This run uses the IHP SG13G2 PDK with a modified .lib file. The gates' delay, capacitance and power values were changed, so the results differ from those of the original IHP SG13G2. The other PDK files (.lef, .gds, wire RC) are unchanged.

===== src/rtl/demosaic_frame_ctrl.sv =====
// Frame sequencer in front of the demosaicing core: gates frames on enable at
// frame boundaries, regenerates tuser/tlast, flags malformed input, zero-pads.
module demosaic_frame_ctrl #(
  parameter int unsigned Nrows = 349,
  parameter int unsigned Ncol  = 349,
  parameter int unsigned CNT_W = 16
) (
  input  logic             clk,
  input  logic             rst,
  input  logic             enable,
  input  logic             s_axis_tvalid,
  input  logic             s_axis_tuser,
  input  logic             s_axis_tlast,
  input  logic [7:0]       s_axis_tdata,
  output logic             s_axis_tready,
  output logic             m_axis_tvalid,
  output logic             m_axis_tuser,
  output logic             m_axis_tlast,
  output logic [7:0]       m_axis_tdata,
  input  logic             m_axis_tready,
  output logic             busy,
  output logic             frame_done,
  output logic             err_sof,
  output logic             err_eol,
  output logic [CNT_W-1:0] frame_cnt
);
  localparam int unsigned ROW_W = (Nrows > 1) ? $clog2(Nrows) : 1;
  localparam int unsigned COL_W = (Ncol > 1) ? $clog2(Ncol) : 1;
  localparam logic [ROW_W-1:0] ROW_LAST = ROW_W'(Nrows - 1);
  localparam logic [COL_W-1:0] COL_LAST = COL_W'(Ncol - 1);

  typedef enum logic [1:0] {IDLE, WAIT_SOF, ACTIVE, PAD} state_t;

  state_t           state, state_d;
  logic [ROW_W-1:0] row, row_d;
  logic [COL_W-1:0] col, col_d;
  logic             at_sof, at_eol, at_end;
  logic             premature, hs, in_frame, frame_end, eol_bad;

  // Stream outputs, counter advance and next state
  always_comb begin
    state_d       = state;
    row_d         = row;
    col_d         = col;
    s_axis_tready = 1'b0;
    m_axis_tvalid = 1'b0;
    m_axis_tuser  = 1'b0;
    m_axis_tlast  = 1'b0;
    m_axis_tdata  = 8'h00;
    premature     = 1'b0;
    at_sof        = (row == ROW_W'(0)) && (col == COL_W'(0));
    at_eol        = (col == COL_LAST);
    at_end        = at_eol && (row == ROW_LAST);

    case (state)
      WAIT_SOF: s_axis_tready = ~s_axis_tuser;
      ACTIVE: begin
        // A new SOF mid-frame is held upstream and never forwarded
        premature     = s_axis_tvalid && s_axis_tuser && !at_sof;
        m_axis_tvalid = s_axis_tvalid && !premature;
        s_axis_tready = m_axis_tready && !premature;
        m_axis_tdata  = s_axis_tdata;
        m_axis_tuser  = at_sof;
        m_axis_tlast  = at_eol;
      end
      PAD: begin
        m_axis_tvalid = 1'b1;
        m_axis_tuser  = at_sof;
        m_axis_tlast  = at_eol;
      end
      default: ;
    endcase

    hs        = m_axis_tvalid && m_axis_tready;
    in_frame  = (state == ACTIVE) || (state == PAD);
    frame_end = hs && at_end && in_frame;
    eol_bad   = (state == ACTIVE) && hs && (s_axis_tlast != at_eol);

    if (hs) begin
      if (at_eol) begin
        col_d = COL_W'(0);
        row_d = at_end ? ROW_W'(0) : row + ROW_W'(1);
      end else begin
        col_d = col + COL_W'(1);
      end
    end

    case (state)
      IDLE: if (enable) state_d = WAIT_SOF;
      WAIT_SOF: begin
        if (!enable) begin
          state_d = IDLE;
        end else if (s_axis_tvalid && s_axis_tuser) begin
          state_d = ACTIVE;
          row_d   = ROW_W'(0);
          col_d   = COL_W'(0);
        end
      end
      ACTIVE: begin
        if (premature)      state_d = PAD;
        else if (frame_end) state_d = enable ? WAIT_SOF : IDLE;
      end
      PAD: if (frame_end) state_d = enable ? ACTIVE : IDLE;
      default: state_d = IDLE;
    endcase
  end

  // State, counters and registered status
  always_ff @(posedge clk) begin
    if (rst) begin
      state      <= IDLE;
      row        <= ROW_W'(0);
      col        <= COL_W'(0);
      busy       <= 1'b0;
      frame_done <= 1'b0;
      err_sof    <= 1'b0;
      err_eol    <= 1'b0;
      frame_cnt  <= CNT_W'(0);
    end else begin
      state      <= state_d;
      row        <= row_d;
      col        <= col_d;
      busy       <= (state_d == ACTIVE) || (state_d == PAD);
      frame_done <= frame_end;
      err_sof    <= premature;
      err_eol    <= eol_bad;
      if (frame_end) frame_cnt <= frame_cnt + CNT_W'(1);
    end
  end

endmodule


===== config.mk =====
export PLATFORM = ihp-sg13g2
export DESIGN_NAME = demosaic_frame_ctrl
export DESIGN_NICKNAME = d
export VERILOG_FILES = /design/src/rtl/demosaic_frame_ctrl.sv
export SDC_FILE = /design/constraint.sdc
export NUM_CORES = 1
export LEC_CHECK = 0
export ABC_AREA = 1
export BUFFER_PORTS_ARGS = -buffer_cell sg13g2_buf_2
export CELL_PAD_IN_SITES_DETAIL_PLACEMENT = 1
export CELL_PAD_IN_SITES_GLOBAL_PLACEMENT = 1
export CORE_ASPECT_RATIO = 0.8
export CORE_MARGIN = 17
export CORE_UTILIZATION = 47
export CTS_BUF_LIST = sg13g2_buf_8
export CTS_CLUSTER_SIZE = 8
export DETAILED_ROUTE_END_ITERATION = 10
export LIB_FILES = /design/modified/sg13g2_stdcell_typ_1p20V_25C.lib
export PLACE_DENSITY = 0.87
export REMOVE_ABC_BUFFERS = 1
export SYNTH_ARGS = -nofsm -noshare
export SYNTH_HDL_FRONTEND = slang
export SYNTH_SLANG_ARGS = --single-unit

===== constraint.sdc =====
create_clock -name clk -period 2.4 [get_ports clk]
set_input_delay 0 -clock clk [delete_from_list [all_inputs] [get_ports clk]]
set_output_delay 0 -clock clk [all_outputs]
set_load 0.03 [all_outputs]

===== ihp-sg13g2_excerpts/config.mk =====
# Some lines of ihp-sg13g2/config.mk
# A value set with ?= is a default, which the design's own settings replace.
export DONT_USE_CELLS += \
sg13g2_lgcp_1 \
sg13g2_sighold \
sg13g2_slgcp_1 \
sg13g2_dfrbp_2
export MIN_ROUTING_LAYER    ?= Metal2
export MAX_ROUTING_LAYER    ?= Metal5

===== ihp-sg13g2_excerpts/tech.lef =====
# Some lines of ihp-sg13g2/lef/sg13g2_tech.lef
LAYER Metal2
  TYPE ROUTING ;
  DIRECTION VERTICAL ;
  PITCH 0.48 ;
  WIDTH 0.20 ;
END Metal2
LAYER Metal3
  TYPE ROUTING ;
  DIRECTION HORIZONTAL ;
  PITCH 0.42 ;
  WIDTH 0.20 ;
END Metal3
LAYER Metal4
  TYPE ROUTING ;
  DIRECTION VERTICAL ;
  PITCH 0.48 ;
  WIDTH 0.20 ;
END Metal4
LAYER Metal5
  TYPE ROUTING ;
  DIRECTION HORIZONTAL ;
  PITCH 0.42 ;
  WIDTH 0.20 ;
END Metal5
# Some lines of ihp-sg13g2/lef/sg13g2_stdcell.lef
SITE CoreSite
  CLASS CORE ;
  SIZE 0.48 BY 3.78 ;
END CoreSite

===== ihp-sg13g2_excerpts/setRC.tcl =====
# Some lines of ihp-sg13g2/setRC.tcl
# kohm/um and pF/um, for estimates until the routed wires are extracted.
set_layer_rc -layer Metal2 -resistance 2.53519E-03 -capacitance 1.69121E-04
set_layer_rc -layer Metal3 -resistance 1.54329E-03 -capacitance 1.82832E-04
set_layer_rc -layer Metal4 -resistance 6.31424E-04 -capacitance 1.66454E-04
set_layer_rc -layer Metal5 -resistance 6.84051E-04 -capacitance 8.57431E-05
set_wire_rc -signal -resistance 2.07259E-03 -capacitance 1.73072E-04
set_wire_rc -clock -resistance 2.48603E-03 -capacitance 1.44812E-04

===== ihp-sg13g2_excerpts/modified/cells.lib =====
/* modified .lib (not the original values) */
/* Excerpt of the modified library that the flow read. Cells: for some kinds of gate, the type with
   the most instances after synthesis (run 1). It also covers part of the worst setup path after
   synthesis (run 1). Delay tables are given for some arcs of that path, cut to the rows and columns
   near its slews and loads. The other tables are samples, cut to their first index points.
   Everything else is left out. */
/* /design/modified/sg13g2_stdcell_typ_1p20V_25C.lib (modified) */
library (sg13g2_stdcell_typ_1p20V_25C) {
  delay_model : table_lookup;
  capacitive_load_unit (1,pf);
  leakage_power_unit : "1pW";
  time_unit : "1ns";
  voltage_unit : "1V";
  nom_voltage : 1.2;
  power_lut_template (POWER_7x7ds1) {
    variable_1 : input_transition_time;
    variable_2 : total_output_net_capacitance;
  }
  lu_table_template (TIMING_DELAY_7x7ds1) {
    variable_1 : input_net_transition;
    variable_2 : total_output_net_capacitance;
  }
  power_lut_template (passive_POWER_7x1ds1) {
    variable_1 : input_transition_time;
  }
  cell (sg13g2_a21o_1) {
    area : 12.7008;
    cell_leakage_power : 204.202;
    pin (X) {
      direction : "output";
      function : "((A1*A2)+B1)";
      timing () {
        related_pin : "A1";
        timing_sense : positive_unate;
        timing_type : combinational;
        cell_rise (TIMING_DELAY_7x7ds1) {
          index_1 ("0.0186, 0.0966");
          index_2 ("0.001, 0.0234, 0.039");
          values ( \
            "0.064615, 0.121168, 0.156378", \
            "0.0933144, 0.149967, 0.185161" \
          );
        }
      }
    }
    pin (A1) {
      direction : "input";
      capacitance : 0.00277193;
      rise_capacitance : 0.00276418;
      fall_capacitance : 0.00277969;
    }
    pin (A2) {
      direction : "input";
      capacitance : 0.00286349;
      rise_capacitance : 0.00290842;
      fall_capacitance : 0.00281855;
    }
    pin (B1) {
      direction : "input";
      capacitance : 0.00268426;
      rise_capacitance : 0.00274988;
      fall_capacitance : 0.00261866;
    }
  }
  cell (sg13g2_buf_1) {
    area : 7.2576;
    cell_leakage_power : 84.9441;
    pin (X) {
      direction : "output";
      function : "A";
      timing () {
        related_pin : "A";
        timing_sense : positive_unate;
        timing_type : combinational;
        cell_rise (TIMING_DELAY_7x7ds1) {
          index_1 ("0.0186, 0.0966, 0.174");
          index_2 ("0.001, 0.0234");
          values ( \
            "0.0337966, 0.0784142", \
            "0.0564225, 0.101475", \
            "0.0705758, 0.11613" \
          );
        }
      }
    }
    pin (A) {
      direction : "input";
      capacitance : 0.00244446;
      rise_capacitance : 0.00247615;
      fall_capacitance : 0.00241277;
    }
  }
  cell (sg13g2_dfrbpq_1) {
    area : 48.9888;
    cell_leakage_power : 398.202;
    pin (Q) {
      direction : "output";
      function : "IQ";
      timing () {
        related_pin : "CLK";
        timing_sense : non_unate;
        timing_type : rising_edge;
        cell_rise (TIMING_DELAY_7x7ds1) {
          index_1 ("0.0186, 0.0966");
          index_2 ("0.0234, 0.039, 0.0648");
          values ( \
            "0.214909, 0.256926, 0.32664", \
            "0.251911, 0.29404, 0.363407" \
          );
        }
      }
    }
    pin (CLK) {
      direction : "input";
      capacitance : 0.00296356;
      rise_capacitance : 0.0031772;
      fall_capacitance : 0.0027143;
      internal_power () {
        rise_power (passive_POWER_7x1ds1) {
          index_1 ("0.0186, 0.0966, 0.174");
          values ( \
            "0.00850604, 0.00820859, 0.00822891" \
          );
        }
      }
    }
    pin (D) {
      direction : "input";
      capacitance : 0.00151899;
      rise_capacitance : 0.0015082;
      fall_capacitance : 0.0015298;
    }
    pin (RESET_B) {
      direction : "input";
      capacitance : 0.00544273;
      rise_capacitance : 0.00545335;
      fall_capacitance : 0.00543387;
    }
    ff (IQ,IQN) {
      clear : "RESET_B'";
      clocked_on : "CLK";
      next_state : "D";
    }
  }
  cell (sg13g2_inv_1) {
    area : 5.4432;
    cell_leakage_power : 58.593;
    pin (Y) {
      direction : "output";
      function : "!(A)";
      timing () {
        related_pin : "A";
        timing_sense : negative_unate;
        timing_type : combinational;
        cell_rise (TIMING_DELAY_7x7ds1) {
          index_1 ("0.0186, 0.0966, 0.174");
          index_2 ("0.001, 0.0234, 0.039");
          values ( \
            "0.0133671, 0.055183, 0.0832891", \
            "0.0258917, 0.0827964, 0.112022", \
            "0.0321485, 0.10467, 0.137304" \
          );
        }
      }
      internal_power () {
        related_pin : "A";
        rise_power (POWER_7x7ds1) {
          index_1 ("0.0186, 0.0966");
          index_2 ("0.001, 0.0234");
          values ( \
            "0.000835104, 0.00107389", \
            "0.000834856, 0.000940968" \
          );
        }
      }
    }
    pin (A) {
      direction : "input";
      capacitance : 0.00306817;
      rise_capacitance : 0.00312354;
      fall_capacitance : 0.00301281;
    }
  }
  cell (sg13g2_inv_2) {
    area : 7.2576;
    pin (Y) {
      direction : "output";
      function : "!(A)";
      timing () {
        related_pin : "A";
        timing_sense : negative_unate;
        timing_type : combinational;
        cell_rise (TIMING_DELAY_7x7ds1) {
          index_1 ("0.0186, 0.0966");
          index_2 ("0.001, 0.0468, 0.078");
          values ( \
            "0.0116232, 0.0547964, 0.0829069", \
            "0.0218813, 0.0823654, 0.111603" \
          );
        }
      }
    }
    pin (A) {
      direction : "input";
      capacitance : 0.00607212;
      rise_capacitance : 0.00618075;
      fall_capacitance : 0.00596348;
    }
  }
  cell (sg13g2_mux2_1) {
    area : 18.144;
    cell_leakage_power : 238.949;
    pin (X) {
      direction : "output";
      function : "(!S*A0)+(S*A1)";
      timing () {
        related_pin : "A0";
        timing_sense : positive_unate;
        timing_type : combinational;
        cell_rise (TIMING_DELAY_7x7ds1) {
          index_1 ("0.0186, 0.0966, 0.174");
          index_2 ("0.001, 0.0234, 0.039");
          values ( \
            "0.0583219, 0.110455, 0.143224", \
            "0.0845385, 0.136917, 0.169757", \
            "0.102379, 0.155416, 0.188362" \
          );
        }
      }
    }
    pin (A0) {
      direction : "input";
      capacitance : 0.00244688;
      rise_capacitance : 0.00248425;
      fall_capacitance : 0.00240951;
    }
    pin (A1) {
      direction : "input";
      capacitance : 0.00253846;
      rise_capacitance : 0.00257567;
      fall_capacitance : 0.00250124;
    }
    pin (S) {
      direction : "input";
      capacitance : 0.00444427;
      rise_capacitance : 0.004485;
      fall_capacitance : 0.00440355;
    }
  }
  cell (sg13g2_nand2_1) {
    area : 7.2576;
    cell_leakage_power : 111.306;
    pin (Y) {
      direction : "output";
      function : "!(A*B)";
      internal_power () {
        related_pin : "B";
        rise_power (POWER_7x7ds1) {
          index_1 ("0.0186, 0.0966");
          index_2 ("0.001, 0.0234, 0.039");
          values ( \
            "0.00132352, 0.00142363, 0.00140688", \
            "0.00122002, 0.00133127, 0.00133479" \
          );
        }
      }
    }
    pin (A) {
      direction : "input";
      capacitance : 0.00239532;
      rise_capacitance : 0.00242994;
      fall_capacitance : 0.0023607;
    }
    pin (B) {
      direction : "input";
      capacitance : 0.00247184;
      rise_capacitance : 0.0025697;
      fall_capacitance : 0.00237397;
    }
  }
  cell (sg13g2_nand4_1) {
    area : 10.8864;
    pin (Y) {
      direction : "output";
      function : "!(A*B*C*D)";
      timing () {
        related_pin : "A";
        timing_sense : negative_unate;
        timing_type : combinational;
        cell_fall (TIMING_DELAY_7x7ds1) {
          index_1 ("0.0186, 0.0966, 0.174");
          index_2 ("0.001, 0.0234, 0.039");
          values ( \
            "0.0371424, 0.153537, 0.233165", \
            "0.0541345, 0.175176, 0.255102", \
            "0.0661069, 0.196784, 0.277214" \
          );
        }
      }
    }
    pin (A) {
      direction : "input";
      capacitance : 0.00238295;
      rise_capacitance : 0.00240905;
      fall_capacitance : 0.00235685;
    }
    pin (B) {
      direction : "input";
      capacitance : 0.00249858;
      rise_capacitance : 0.00257879;
      fall_capacitance : 0.00241836;
    }
    pin (C) {
      direction : "input";
      capacitance : 0.00251413;
      rise_capacitance : 0.00260489;
      fall_capacitance : 0.00242337;
    }
    pin (D) {
      direction : "input";
      capacitance : 0.00248945;
      rise_capacitance : 0.00259065;
      fall_capacitance : 0.00238826;
    }
  }
  cell (sg13g2_o21ai_1) {
    area : 9.072;
    cell_leakage_power : 115.242;
    pin (Y) {
      direction : "output";
      function : "!((A1+A2)*B1)";
      timing () {
        related_pin : "A1";
        timing_sense : negative_unate;
        timing_type : combinational;
        cell_rise (TIMING_DELAY_7x7ds1) {
          index_1 ("0.0186, 0.0966, 0.174");
          index_2 ("0.001, 0.0234");
          values ( \
            "0.0487943, 0.163248", \
            "0.0696043, 0.186903", \
            "0.0831353, 0.207148" \
          );
        }
      }
    }
    pin (A1) {
      direction : "input";
      capacitance : 0.00306811;
      rise_capacitance : 0.0031524;
      fall_capacitance : 0.00298382;
    }
    pin (A2) {
      direction : "input";
      capacitance : 0.00303995;
      rise_capacitance : 0.00321006;
      fall_capacitance : 0.00286983;
    }
    pin (B1) {
      direction : "input";
      capacitance : 0.00292076;
      rise_capacitance : 0.00300265;
      fall_capacitance : 0.00283887;
    }
  }
  cell (sg13g2_or2_1) {
    area : 9.072;
    cell_leakage_power : 103.406;
    pin (X) {
      direction : "output";
      function : "(A+B)";
      timing () {
        related_pin : "A";
        timing_sense : positive_unate;
        timing_type : combinational;
        cell_rise (TIMING_DELAY_7x7ds1) {
          index_1 ("0.0186, 0.0966, 0.174");
          index_2 ("0.001, 0.0234");
          values ( \
            "0.045657, 0.0990962", \
            "0.0757596, 0.129623", \
            "0.0951726, 0.14974" \
          );
        }
      }
    }
    pin (A) {
      direction : "input";
      capacitance : 0.00229594;
      rise_capacitance : 0.00228715;
      fall_capacitance : 0.00230472;
    }
    pin (B) {
      direction : "input";
      capacitance : 0.00213632;
      rise_capacitance : 0.00218453;
      fall_capacitance : 0.0020881;
    }
  }
  cell (sg13g2_tiehi) {
    area : 7.2576;
    cell_leakage_power : 40.0656;
    pin (L_HI) {
      direction : "output";
      function : "1";
    }
  }
  cell (sg13g2_xnor2_1) {
    area : 14.5152;
    cell_leakage_power : 171.395;
    pin (Y) {
      direction : "output";
      function : "!(A^B)";
      timing () {
        related_pin : "A";
        timing_sense : non_unate;
        timing_type : combinational;
        cell_rise (TIMING_DELAY_7x7ds1) {
          index_1 ("0.0186, 0.0966, 0.174");
          index_2 ("0.001, 0.0234");
          values ( \
            "0.0467806, 0.160317", \
            "0.0704665, 0.187981", \
            "0.0851806, 0.211876" \
          );
        }
      }
    }
    pin (A) {
      direction : "input";
      capacitance : 0.00680237;
      rise_capacitance : 0.00684253;
      fall_capacitance : 0.00676221;
    }
    pin (B) {
      direction : "input";
      capacitance : 0.00615686;
      rise_capacitance : 0.00618263;
      fall_capacitance : 0.00613108;
    }
  }
}

(results with the modified .lib)
# Use of the excerpt's cells after synthesis (run 1)
# synth_cells_by_type
cell	count	total_area_um2
inv_1	106	577.0
nand2_1	95	689.5
dfrbpq_1	39	1910.6
nand4_1	12	130.6
xnor2_1	11	159.7
inv_2	9	65.3
o21ai_1	8	72.6
a21o_1	6	76.2
buf_1	3	21.8
or2_1	2	18.1
mux2_1	1	18.1
tiehi	1	7.3
types not in the excerpt (8)	69	665.9
all cells	362	4412.6

# Slew, load and delay along the worst setup path after synthesis (run 1)
# OpenSTA, ideal clock, no wires.
# synth_launch
path_kind	register -> register
launch_clock_arrival_ns	0.0000
# synth_arcs
cell	arc	edge_in_out	input_transition_ns	load_cap_pF	cell_delay_ns
dfrbpq_1	CLK->Q	rise->rise	0.0000	0.0392	0.2485
nand2_2	A->Y	rise->fall	0.1613	0.0054	0.0469
inv_1	A->Y	fall->rise	0.0342	0.0074	0.0287
nand4_1	A->Y	rise->fall	0.0265	0.0091	0.0814
inv_1	A->Y	fall->rise	0.0940	0.0048	0.0352
nand3_1	A->Y	rise->fall	0.0278	0.0091	0.0630
inv_1	A->Y	fall->rise	0.0744	0.0047	0.0310
nand2_2	A->Y	rise->fall	0.0250	0.0121	0.0353
inv_2	A->Y	fall->rise	0.0426	0.0073	0.0214
nand4_1	A->Y	rise->fall	0.0174	0.0091	0.0792
inv_1	A->Y	fall->rise	0.0992	0.0073	0.0422
nand3_1	A->Y	rise->fall	0.0341	0.0054	0.0494
inv_1	A->Y	fall->rise	0.0580	0.0050	0.0286
nand3_1	A->Y	rise->fall	0.0236	0.0024	0.0350
nand2_1	A->Y	fall->rise	0.0417	0.0024	0.0217
nand2_1	A->Y	rise->fall	0.0164	0.0024	0.0229
nand2_1	A->Y	fall->rise	0.0186	0.0024	0.0174
nand2_1	A->Y	rise->fall	0.0164	0.0030	0.0246
inv_1	A->Y	fall->rise	0.0235	0.0015	0.0151
# synth_capture
t_arrival_ns	0.9276
required_time_ns	2.2909
path_slack_ns	1.3634

(results with the modified .lib)
==> flow_results.org, run 1 <==
** Floorplan
- CORE AREA :: around 9000 um^2
- Total Die Area :: 17,200 um^2
- The flow inserted 0 tap cells.
- Initial Util :: 0.491
- In this run the core area contains 22 standard-cell rows.
- In this run the horizontal extent of the chip is about 140 um.
- During I/O placement, the number of pins put on the boundary was between 40 and 50.
- In this run the vertical extent of the chip is roughly 120 um.

** Cells and area
- Relative to the synthesized area, the layout overhead comes to 20.8%.
- Layout cell share with drive strength beyond 1 :: 0.164
- Summed area of non-filler cells in the final layout :: 5330 um^2
- Fill cell instance count of the final layout :: 720
- Fin nets :: roughly 470
- Area of the multi-input gates :: approximately 1800 um^2
- Area occupied by registers :: ~1900 um^2
- Measured on the finished design, the core utilization comes to 0.593.
- Number of standard cells in the layout, taps in and fillers out :: between 400 and 500
- 0 antenna diodes ended up in the layout.

** Timing
- Slew of the pin with the lowest slew margin :: about 0.15 ns
- The worst path meets setup with between 1 and 1.5 ns of slack.
- Final-report max-slew violation count :: 0
- Max-slew headroom :: 0.942
- For the final database, setup skew stands at between 0.003 and 0.004 ns.
- The max-fanout violation count was 0.
- For this run, the top clock speed supported by timing is around 860 MHz.
- Setup TNS :: 0 ns
- Worst slack on hold paths :: approximately 0.053 ns
- Final period util :: 0.483
- The total count of hold-check failures in the final report came to 0.
- Unrepaired setup endpoints after global routing :: no
- Min Tclk post-route :: 1.16 ns
- Count of endpoints failing setup in the final report :: 0

** CTS
- TritonCTS built the clock tree.
- The later pin in the worst-skew pair is clocked with a latency of 0.11 ns.
- The number of hold buffers added after CTS was 0.
- Clock tree synthesis inserted a total of 9 buffers.
- Clock-pin slew of the registers on the worst-case setup and hold paths :: around 0.020 ns
- Setup bufs post-CTS :: 0
- CTS built an H-tree with a depth of 3.
- Resized Gates After CTS :: 0
- Sinks on the clock net :: 39
- Clk buf depth :: 2
- Cell at the root of the clock tree :: sg13g2_buf_8

** Drt
- DRT Wirelength :: between 8000 and 9000 um
- For this run, design rule violations remaining after detail routing come to 0.
- Once detail routing completed, the nets flagged for antenna violations numbered 0.
- Drt pass-1 iters :: 4
- After detailed routing, the number of vias per cell comes to 4.86.
- Initial DRC count :: 94
- DR WL/cell :: around 19 um
- Via count :: 2,222

** Place
- Detailed Place HPWL :: around 7000 um
- The congestion estimate from routability-driven global placement came to about 0.48.
- Placed instance area :: a little over 5000 um^2
- Timing analysis after detailed placement gives a worst setup slack of 1.26 ns.
- During placement, the flow inserted port buffers numbering 46.
- Including well taps, the total number of placed cells is ~450.

** Setup path
- Longest individual stage delay on the worst path :: ~0.21 ns
- Crit. End Element :: flip-flop
- Worst Setup Path Type :: reg -> reg
- Crit Path Max Fanout :: 8
- The slowest stage of the critical path belongs to the cell sg13g2_dfrbpq_1.
- STA puts the critical path data arrival time at 1.16 ns.
- In this design, the largest share of critical-path delay is due to simple AND/OR/NAND/NOR gates.
- Traced cell by cell, the critical path runs through inv_1, nand2_1, inv_1, nand3b_1, inv_1, nand3_1, nand2_2, nand2_2, nand2_2, nand2_2, inv_4, nand2_2, inv_2, nand2_2, inv_1, buf_1, nand2_1, a21o_1, inv_1.
- Together, buffers and inverters on the worst path number 8.
- The most numerous cell type found on the critical path is sg13g2_nand2_2.
- Data on the critical path is required at its endpoint by ~2.4 ns.
- Kind of start point of the critical path :: flip-flop

** Power and ir drop
- Overall Power :: 1.12 mW
- In this run the static leakage power is 151 nW.
- IR analysis of the VDD net gives a maximum drop of roughly 0.0025 V.
- Dividing total power by cell area gives a power density of between 200 and 250 nW/um^2.

** Global routing
- The via count of the first global-routing pass came to ~2,400.
- The first global-routing pass estimated 13,900 um of wire.
- Across every metal layer, demand over resource in global routing totals 0.0723.
- Maximum number of pins on one net before global-route repair :: 9
- After global routing the overflow that remains totals 0.
- The number of antenna violations at the first check in global routing was 0.

** Synthesis
- Register area share after synthesis :: 0.433
- Yosys cell types :: 20
- Mapped cell area :: between 4000 and 5000 um^2
- A synthesized cell averages 12.2 um^2.
- Synthesis Warnings :: 1
- After technology mapping, the gate count stands at between 300 and 400.
- In this run, synthesis produced a sequential element count of 39.

** Hold path
- Worst hold-check path type :: in -> reg

** Job
- Maximum capacitance violations :: 0

** Status
- The run finished with clean final reports.
[path summary, 6_finish.rpt]
kind | cells after the start | to | slack [ns] | from
setup / recovery | 19 | frame_cnt[11] | 1.24 | row[4]
hold / removal | 3 | frame_cnt[10] | 0.05 | rst
setup reg to reg | 19 | frame_cnt[11] | 1.24 | row[4]
hold reg to reg | 4 | col[8] | 0.29 | col[8]
[cell usage in the layout, fill, tap and decap left out]
cell type,n
sg13g2_dfrbpq_1,39
sg13g2_buf_8,9
sg13g2_nand2b_2,1
sg13g2_nand2b_1,11
sg13g2_nand2_1,95
sg13g2_or2_1,2
sg13g2_buf_2,46
sg13g2_tiehi,39
sg13g2_mux2_1,1
sg13g2_inv_2,9
sg13g2_inv_4,1
sg13g2_buf_1,5
sg13g2_nand2_2,9
sg13g2_nand3b_1,3
sg13g2_xnor2_1,11
sg13g2_nand3_1,42
sg13g2_nand4_1,12
sg13g2_o21ai_1,8
sg13g2_or4_1,1
sg13g2_a21o_1,6
sg13g2_inv_1,107
[metal layers]
layer / vias to the layer above / track usage / routed length [um]
Metal3: 8 / 0.118 / 3960
Metal4: 0 / 0 / 44
Metal1: 1256 / - / -
Metal5: - / 0 / 0
Metal2: 958 / 0.179 / 4600
[state kept, by name, indices dropped and copies added, names as in the netlist]
signal and count:
frame_cnt 16, col 9, row 9, busy 1, err_eol 1, err_sof 1
frame_done 1, state 1
[Yosys cell counts (all sizes together)]
| cell | count | area (um^2) |
|---|---|---|
| nand3b | 3 | 38.1 |
| mux2 | 1 | 18.1 |
| nand2 | 104 | 787 |
| or2 | 2 | 18.1 |
| buf | 4 | 30.8 |
| a21o | 6 | 76.2 |
| dfrbpq | 39 | 1910 |
| nand2b | 12 | 114 |
| nand3 | 42 | 381 |
| nand4 | 12 | 131 |
| or4 | 1 | 14.5 |
| o21ai | 8 | 72.6 |
| inv | 116 | 653 |
| xnor2 | 11 | 160 |
| tiehi | 1 | 7.26 |
[logic make-up after synthesis]
| kind of cell | after synthesis | share of synthesized area |
|---|---|---|
| simple gates | 176 | 0.336 |
| xor+xnor | 11 | 0.0362 |
| compound gates | 14 | 0.0337 |
| other cells | 1 | 0.00164 |
| mux | 1 | 0.00411 |
| flops | 39 | 0.433 |
| buf+inv | 120 | 0.155 |
[report_power, final]
part           internal, mW  total, mW  switching, mW
Clock                 0.222      0.403          0.181
Sequential            0.681      0.682        0.00113
Combinational        0.0103     0.0377         0.0274
Total                 0.913       1.12          0.209
[tightest hold or removal path, delay by kind of cell]
kind / cells / cell delay, ns
AO/OA/AOI/OAI: 1 / 0.06
buffers and inverters: 2 / 0.07
[cell type report]
cell class	instances	share of cell area
sequential	39	0.359
multi-input combinational	202	0.340
inverter	116	0.123
timing repair buffer	51	0.0851
tie	39	0.0531
clock buffer	9	0.0398
clock inverter	1	0.00102
(Power assumes the default switching activity.)
==> inputs of run 2 (changes only) <==
- ABC_AREA: 1 -> 0
- CORE_UTILIZATION: 47 -> 45
- PLACE_DENSITY: 0.87 -> 0.81
- clock period: 2.4 -> 1.2 ns (I/O delays scaled with it)
(results with the modified .lib)
==> run 2 against run 1 <==
  * Via count is 0.27% higher
  * Area after synthesis down 6.3%
  * Worst hold slack got worse by 0.029 ns
  * Flip-flop and latch count is the same
  * Count of clock-buffer cells in the layout unchanged
  * Critical endpoint is now s_axis_tready
  * Largest power group unchanged
  * Highest routed layer is now Metal5
==> flow_results.org, run 2 <==
** Status
- Run status :: finished, final reports clean

** Global routing
- First-pass GRT wire length :: 14,800 um (+6.2%)
- The global route total overflow came to 0 (unchanged).
- The combined global-route utilization of all metal layers is 0.0785 (+0.00626).
- Via count of the first global-routing pass :: 2,344 (-0.80%)
- The pin count of the biggest net entering global routing is 9 (unchanged).
- Number of antenna violations at the first check in global routing :: 0 (unchanged)

** Synthesis
- The number of standard cells after synthesis came to 258 (-29%).
- The number of synthesis warnings is 1 (unchanged).
- The flip-flop and latch count after synthesis was 39 (unchanged).
- The netlist area before placement is 4130 um^2 (-6.3%).
- By instance count, the leading cell after synthesis is sg13g2_dfrbpq_1.
- The count of cell types in the netlist is 28 (+40%).
- Biggest area contributors in the synthesized netlist :: sg13g2_dfrbpq_1, sg13g2_nor2_1, sg13g2_and2_1
- Of all cell types, the one taking the most synthesized area is sg13g2_dfrbpq_1.
- Register area share after synthesis :: 0.462 (+0.0293)
- The synthesized area per cell is 16.0 um^2 (+31%).
- The commonest cells after synthesis are sg13g2_dfrbpq_1, sg13g2_nor2_1, sg13g2_and2_1.
- The fraction of post-synthesis cell area in the top cell type by area came to 0.462 (+0.0293).
- Top FF cell, synth :: sg13g2_dfrbpq_1

** Setup path
- The signal arrival time at the worst endpoint was 1.18 ns (+0.02 ns).
- The slowest stage of the critical path is the sg13g2_nor4_2 cell.
- CP cell instances :: nor4_2, buf_2, buf_1, and3_1, a21oi_1, nor3_2, or2_1, buf_2
- The critical path required time was 1.20 ns (-1.20 ns).
- The largest stage delay on the critical path came to 0.19 ns (-0.02 ns).
- Slack of the worst reg-to-reg path :: 0.04 ns (-1.20 ns)
- By startpoint and endpoint, the worst setup path is classified as reg -> out.
- By instance count, the cell type seen most on the critical path is sg13g2_buf_2.
- The top fanout value on the critical path is 5 (-3).
- STA classifies the critical path startpoint as a flip-flop.
- STA classifies the critical path endpoint as a primary output.

** Place
- Placed instance area :: 5020 um^2 (-1.7%)
- The post-detailed-placement half-perimeter wirelength came to 7360 um (+5.0%).
- The cell count after placement is 369 (-17%).
- I/O Buffers :: 46 (unchanged)
- Final Wtd Congestion :: 0.469 (-2.2%)

** Power and ir drop
- Worst ir drop on vdd :: 0.00576 V (+130%)
- Power density over the cells :: 422 nW/um^2 (+100%)
- The power consumption was 2.26 mW (+100%).
- The leakage dissipation is 152 nW (+0.90%).

** Timing
- Fin Clk Skew :: 0.00387 ns (-0.0000496 ns)
- Slew of the pin with the lowest slew margin :: 0.386 ns (+0.240 ns)
- Final period util :: 0.982
- Max-fanout violation count :: 0 (unchanged)
- The final setup violation count was 0 (unchanged).
- For this run, the top clock speed supported by timing is about 850 MHz.
- Max-slew headroom :: 0.846 (-0.0958)
- Min Tclk post-route :: between 1 and 1.5 ns
- Final-report max-slew violation count :: 0 (unchanged)
- The total count of hold-check failures in the final report came to 0 (unchanged).

** Drt
- The overall routed net length was 9500 um (+10%).
- The detail-routed via count per cell is 5.73 (+18%).
- The number of design rule violations left after detail routing is 0 (unchanged).
- DR WL/cell :: 24.4 um (+30%)
- The final antenna-violating net count came to 0 (unchanged).
- Drt pass-1 iters :: 5 (+1)
- Initial DRC count :: 109 (+16%)
- The via count of the routed design was 2,228 (+0.27%).

** Cells and area
- Antenna Cells :: 0 (unchanged)
- Most frequent cells in the layout :: sg13g2_buf_2, sg13g2_dfrbpq_1, sg13g2_tiehi
- The post-layout instance count excluding filler cells was 389 (-15%).
- The area growth from synthesis to layout is 29.6%.
- The number of nets in the finished design was 405 (-14%).
- Register containing the most flip-flops in the final layout :: frame_cnt
- Layout cell share with drive strength beyond 1 :: 0.185 (+0.0210)
- Regs by FF count :: frame_cnt x16, col x9, row x9
- Summed area of non-filler cells in the final layout :: 5360 um^2 (+0.51%)
- Largest register FFs :: 16 (unchanged)
- Commonest non-fill, non-tap cell in the layout :: sg13g2_buf_2

** Floorplan
- The floorplan die height was 120 um (-0.78%).
- The number of tap cells inserted was 0 (unchanged).
- The number of placed I/O pins was 47 (unchanged).
- The cell row count was 22 (unchanged).
- The die outline area is 16,900 um^2 (-1.6%).
- The area of the core was 8860 um^2 (-1.3%).
- Initial Util :: 0.466 (-0.0249)
- Width of the die :: 141 um (-0.83%)

** CTS
- Clock tree from TritonCTS :: done
- Number of buffers inserted during clock tree synthesis :: 9 (unchanged)
- The clock transition at the register clock pins on the worst setup and hold paths after CTS is 0.02 ns (about the same).
- H-tree level count :: 3 (unchanged)
- The number of clock sinks was 39 (unchanged).
- The quantity of hold-fixing buffers added after cts is 0 (unchanged).
- Clk buf depth :: 2 (unchanged)
- Worst skew pair latency :: 0.12 ns (about the same)
- Clock tree synthesis selected as its root buffer the cell sg13g2_buf_8.

** Job
- The total of max-cap violations is 0 (unchanged).

** Hold path
- Worst hold-check path type :: in -> reg
run 2: cell count changes in the layout (fill, tap and decap cells not counted), moves of 8 or more:
cell,previous run,this run
sg13g2_and2_1,0,20
sg13g2_buf_1,5,35
sg13g2_nand2b_1,11,2
sg13g2_nand2_2,9,0
sg13g2_and4_1,0,8
sg13g2_inv_1,107,10
sg13g2_nor2_1,0,32
sg13g2_nand2_1,95,15
sg13g2_xor2_1,0,9
sg13g2_a21oi_1,0,18
sg13g2_inv_2,9,0
sg13g2_nand3_1,42,15
run 2: routing by layer:
| layer | GRT usage | share of wire | vias to the layer above | wire (um) |
|---|---|---|---|---|
| Metal1 | - | - | 1174 | - |
| Metal2 | 0.192 | 0.49 | 996 | 4700 |
| Metal3 | 0.129 | 0.45 | 54 | 4320 |
| Metal4 | 0.000560 | 0.045 | 4 | 427 |
| Metal5 | 0 | 0.0060 | - | 57 |
run 2: cell type report:
class                   count  area (um^2)
multi-input cells         203         2140
clock inverters             1         5.44
tie cells                  39          283
clock buffers               9          212
inverters                   9         49.0
flip-flops and latches     39         1910
fillers                   624         3510
repair buffers             89          755
run 2: critical path, delay by kind of cell, from the launching register on:
kind,cells,cell delay (ns)
buffers and inverters,3,0.25
DFF,1,0.18
AOI/OAI and AO/OA,1,0.12
and+or+nand+nor,4,0.52
run 2: cells by family (layout without fill, tap and decap cells):
group | Yosys count | in the layout | share of synthesized area
other | 1 | 39 | 0.00176
AND/OR/NAND/NOR | 142 | 142 | 0.339
buffers and inverters | 15 | 108 | 0.0224
multiplexers | 4 | 4 | 0.0176
flip-flops | 39 | 39 | 0.462
XOR/XNOR | 21 | 21 | 0.0737
AO/OA/AOI/OAI | 36 | 36 | 0.0830
run 2: what timing repair did:
action | 4_1_cts | 5_1_grt
gates resized for setup | 0 | 4
setup buffers | 1 | 9
gates cloned | 0 | 0
pin swaps | 2 | 7
setup endpoints to repair | 5 | 24
run 2: final timing paths:
path | startpoint | endpoint | cells past startpoint
min | rst | busy | 2
max | row[0] | s_axis_tready | 8
max reg2reg | row[0] | frame_cnt[8] | 8
min reg2reg | row[4] | row[4] | 2
run 2: power by group:
group / internal, mW / switching (mW)
sequential: 1.36 / 0.00310
clock: 0.443 / 0.363
combinational: 0.0222 / 0.0659
run 2: through the flow:
stage | utilization | setup TNS, ns | worst slack (ns) | hold WS, ns
floorplan | - | -0.0936 | -0.0469 | 0.0478
global placement | 0.567 | 0 | 0.0276 | 0.144
detailed placement | 0.567 | -0.0596 | -0.0256 | 0.147
CTS | 0.592 | 0 | 0.00838 | 0.0189
global route | 0.604 | -0.187 | -0.0552 | 0.0245
finish | 0.604 | 0 | 0.0211 | 0.0232
==> inputs of run 3 (changes only) <==
- CORE_ASPECT_RATIO: 0.8 -> not set
- PLACE_DENSITY: 0.81 -> 0.92
(results with the modified .lib)
==> run 3 against run 2 <==
  * The run now ends with setup timing unresolved
  * Core utilization is 2.5 points higher
  * Sequential share of layout area shrank 0.44 points
  * Maximum frequency decreased by 4.6%
  * Setup slack worse by 0.057 ns
  * Sequential power about the same
  * Highest routed layer unchanged
==> flow_results.org, run 3 (same netlist as run 2, synthesis figures left out) <==
** Status
- The flow ran to the end, but the final reports show violations.
- Violations in the final reports :: setup timing

** Power and ir drop
- Fraction of power consumed by the clock network :: 0.361 (+0.004)
- Net switching fraction of the power :: 0.203 (+0.0112)
- Part of the total power dissipated in sequential elements :: 0.595 (-0.009)
- Combinational share of power :: 0.044 (+0.005)
- The peak supply drop came to 0.00477 V (-17%).
- The internal power is 1.83 mW (+0.10%).
- Switch Pwr :: 0.465 mW (+7.5%)
- Overall Power :: 2.29 mW (+1.5%)
- Cell leakage power :: 140 nW (-8.1%)
- Power density over the cells :: 421 nW/um^2 (-0.31%)

** Floorplan
- Num ports :: 47 (unchanged)
- The die outline area came to 16,900 um^2 (-0.24%).
- The floorplan die height came to 130 um (+8.4%).
- The number of tap cells inserted was 0 (unchanged).
- The area of the core came to 8670 um^2 (-2.2%).
- # rows :: 24 (+9.1%)
- The horizontal die dimension is 130 um (-8.0%).
- The starting density of the core is 0.477 (+0.0105).

** Cells and area
- Number of standard cells in the layout, taps in and fillers out :: 391 (+0.51%)
- The fraction of final layout cells with drive strength greater than 1 is 0.230 (+0.0451).
- Compared with the post-synthesis result, the final layout area differs by 32.0%.
- The number of filler instances in the final layout came to 600 (-3.8%).
- The largest registers in the layout are frame_cnt x16, col x9, row x9.
- Most frequent cells in the layout :: sg13g2_buf_2, sg13g2_tiehi, sg13g2_buf_1
- The flip-flop count of the largest register, all copies and words added came to 16 (unchanged).
- The diode insertion count for antenna repair was 0 (unchanged).
- The final design utilization came to 0.629 (+0.0250).
- The library cell used most frequently in the layout, excluding fill and tap cells, is sg13g2_buf_2.
- Register containing the most flip-flops in the final layout :: frame_cnt
- The number of nets in the finished design came to 407 (+0.49%).

** CTS
- Clk buf depth :: 2 (unchanged)
- The clock network latency to the later pin of the worst-skew pair came to 0.11 ns (about the same).
- The clock transition at the register clock pins on the worst setup and hold paths after CTS is 0.02 ns (about the same).
- H-tree level count :: 3 (unchanged)
- The total clock buffers created by CTS was 9 (unchanged).
- Cell at the root of the clock tree :: sg13g2_buf_8
- Sinks on the clock net :: 39 (unchanged)
- Clock tree from TritonCTS :: done

** Drt
- The Metal2 wire length came to 6530 um (+39%).
- The length of the first detailed-routing pass in iterations was 4 (-1).
- DR WL/cell :: 31.0 um (+27%)
- DRC violation count after routing :: 0 (unchanged)
- The Metal4 layer wire length in the routed design came to 1100 um (+160%).
- DRT Wirelength :: 12,100 um (+28%)
- The detail-routed via count per cell is 6.38 (+11%).
- Post-route antenna net violation count :: 0 (unchanged)
- Initial DRC count :: 245 (+120%)
- Metal3 Routed Length :: 4490 um (+4.0%)
- The via count of the routed design is 2,496 (+12%).

** Hold path
- Worst hold-check path type :: in -> reg
- Cell count of the worst hold path :: 3 (+1)

** Setup path
- STA classifies the critical path endpoint as a flip-flop.
- Cell depth of the worst flop-to-flop path :: 6 (-2)
- The critical path required time came to 1.18 ns (-0.02 ns).
- Crit Path Max Fanout :: 7 (+2)
- Crit path arrival time :: 1.21 ns (+0.03 ns)
- Worst Setup Path Type :: reg -> reg
- Kind of start point of the critical path :: flip-flop

** Timing
- Final period util :: 1.03 (+0.0475)
- Max-slew headroom :: 0.852 (+0.00628)
- The final-layout setup total negative slack is -0.0610 ns (-0.0610 ns).
- The final max-slew violation count came to 0 (unchanged).
- Slew of the pin with the lowest slew margin :: 0.370 ns (-0.0158 ns)
- Worst Slack Setup Final :: -0.0359 ns (-0.0570 ns)
- The upper clock frequency limit was 809 MHz (-4.6%).
- Count of endpoints failing setup in the final report :: 4 (+4)
- The maximum clock skew at final layout was 0.00364 ns (-0.000232 ns).
- Unrepaired setup endpoints after global routing :: yes
- The total count of hold-check failures in the final report came to 0 (unchanged).
- The max-fanout violation count is 0 (unchanged).
- Min Tclk post-route :: 1.24 ns (+0.0570 ns)

** Place
- The worst slack at placement is -0.0635 ns (-0.0379 ns).
- Final Wtd Congestion :: 0.576 (+23%)
- Detailed Place HPWL :: 7760 um (+5.4%)
- I/O Buffers :: 46 (unchanged)
- The cell count after placement was 362 (-1.9%).

** Global routing
- The first-pass GRT wire length came to 16,100 um (+9.2%).
- The combined global-route utilization of all metal layers is 0.0858 (+0.00731).
- The number of antenna violations at the first check in global routing came to 0 (unchanged).
- The via count of the first global-routing pass is 2,327 (-0.73%).
- The pin count of the biggest net entering global routing is 9 (unchanged).
- The global route total overflow was 0 (unchanged).

** Job
- Maximum capacitance violations :: 0 (unchanged)
run 3: layer usage:
metal / global-route usage / share of wire / vias to the layer above
Metal1: - / - / 1181
Metal5: 0 / 0.0014 / -
Metal3: 0.115 / 0.37 / 118
Metal2: 0.237 / 0.54 / 1194
Metal4: 0.00854 / 0.090 / 3
run 3: worst max-delay path, stage by stage, from the launching register on:
cell and delay (ns):
sg13g2_dfrbpq_1 0.26, sg13g2_nand4_1 0.18, sg13g2_nor4_2 0.20, sg13g2_buf_2 0.10, sg13g2_nand3_1 0.13, sg13g2_xor2_1 0.12, sg13g2_nor2_1 0.11
run 3: per-stage QoR:
step	instance area, um^2	hold WS, ns
floorplan	4370	0.0478
global placement	4970	0.152
detailed placement	4970	0.152
CTS	5240	0.0451
global route	5450	0.0547
finish	5450	0.0560
run 3: power by group through the flow:
| stage | registers (mW) | logic, mW | clock network [mW] |
|---|---|---|---|
| 3_5_place_dp | 1.37 | 0.0850 | 0 |
| 6_report | 1.37 | 0.0998 | 0.829 |
| 2_1_floorplan | 1.37 | 0.0393 | 0 |
| 3_3_place_gp | 1.37 | 0.0831 | 0 |
| 4_1_cts | 1.36 | 0.0867 | 0.822 |
| 5_1_grt | 1.37 | 0.109 | 0.889 |
run 3: path summary, 6_finish.rpt:
| kind | slack (ns) | from | endpoint |
|---|---|---|---|
| worst min register to register | 0.32 | frame_cnt[8] | frame_cnt[8] |
| worst max register to register | -0.04 | row[4] | frame_cnt[0] |
| worst min-delay path | 0.06 | enable | busy |
| worst max-delay path | -0.04 | row[4] | frame_cnt[0] |
run 3: timing repair:
action	4_1_cts	5_1_grt
hold buffers	0	0
gates cloned	0	0
gates resized for setup	1	22
pin swaps	4	15
setup buffers	4	15
endpoints found under the hold margin	0	0
setup endpoints to repair	13	22
run 3: cell type report:
class / instances / area (um^2) / share of cell area
clock buffer: 9 / 212 / 0.0389
clock inverter: 1 / 5.44 / 0.000998
inverter: 9 / 49.0 / 0.00898
multi-input combinational: 203 / 2180 / 0.400
sequential: 39 / 1920 / 0.352
tie: 39 / 283 / 0.0519
timing repair buffer: 91 / 804 / 0.147
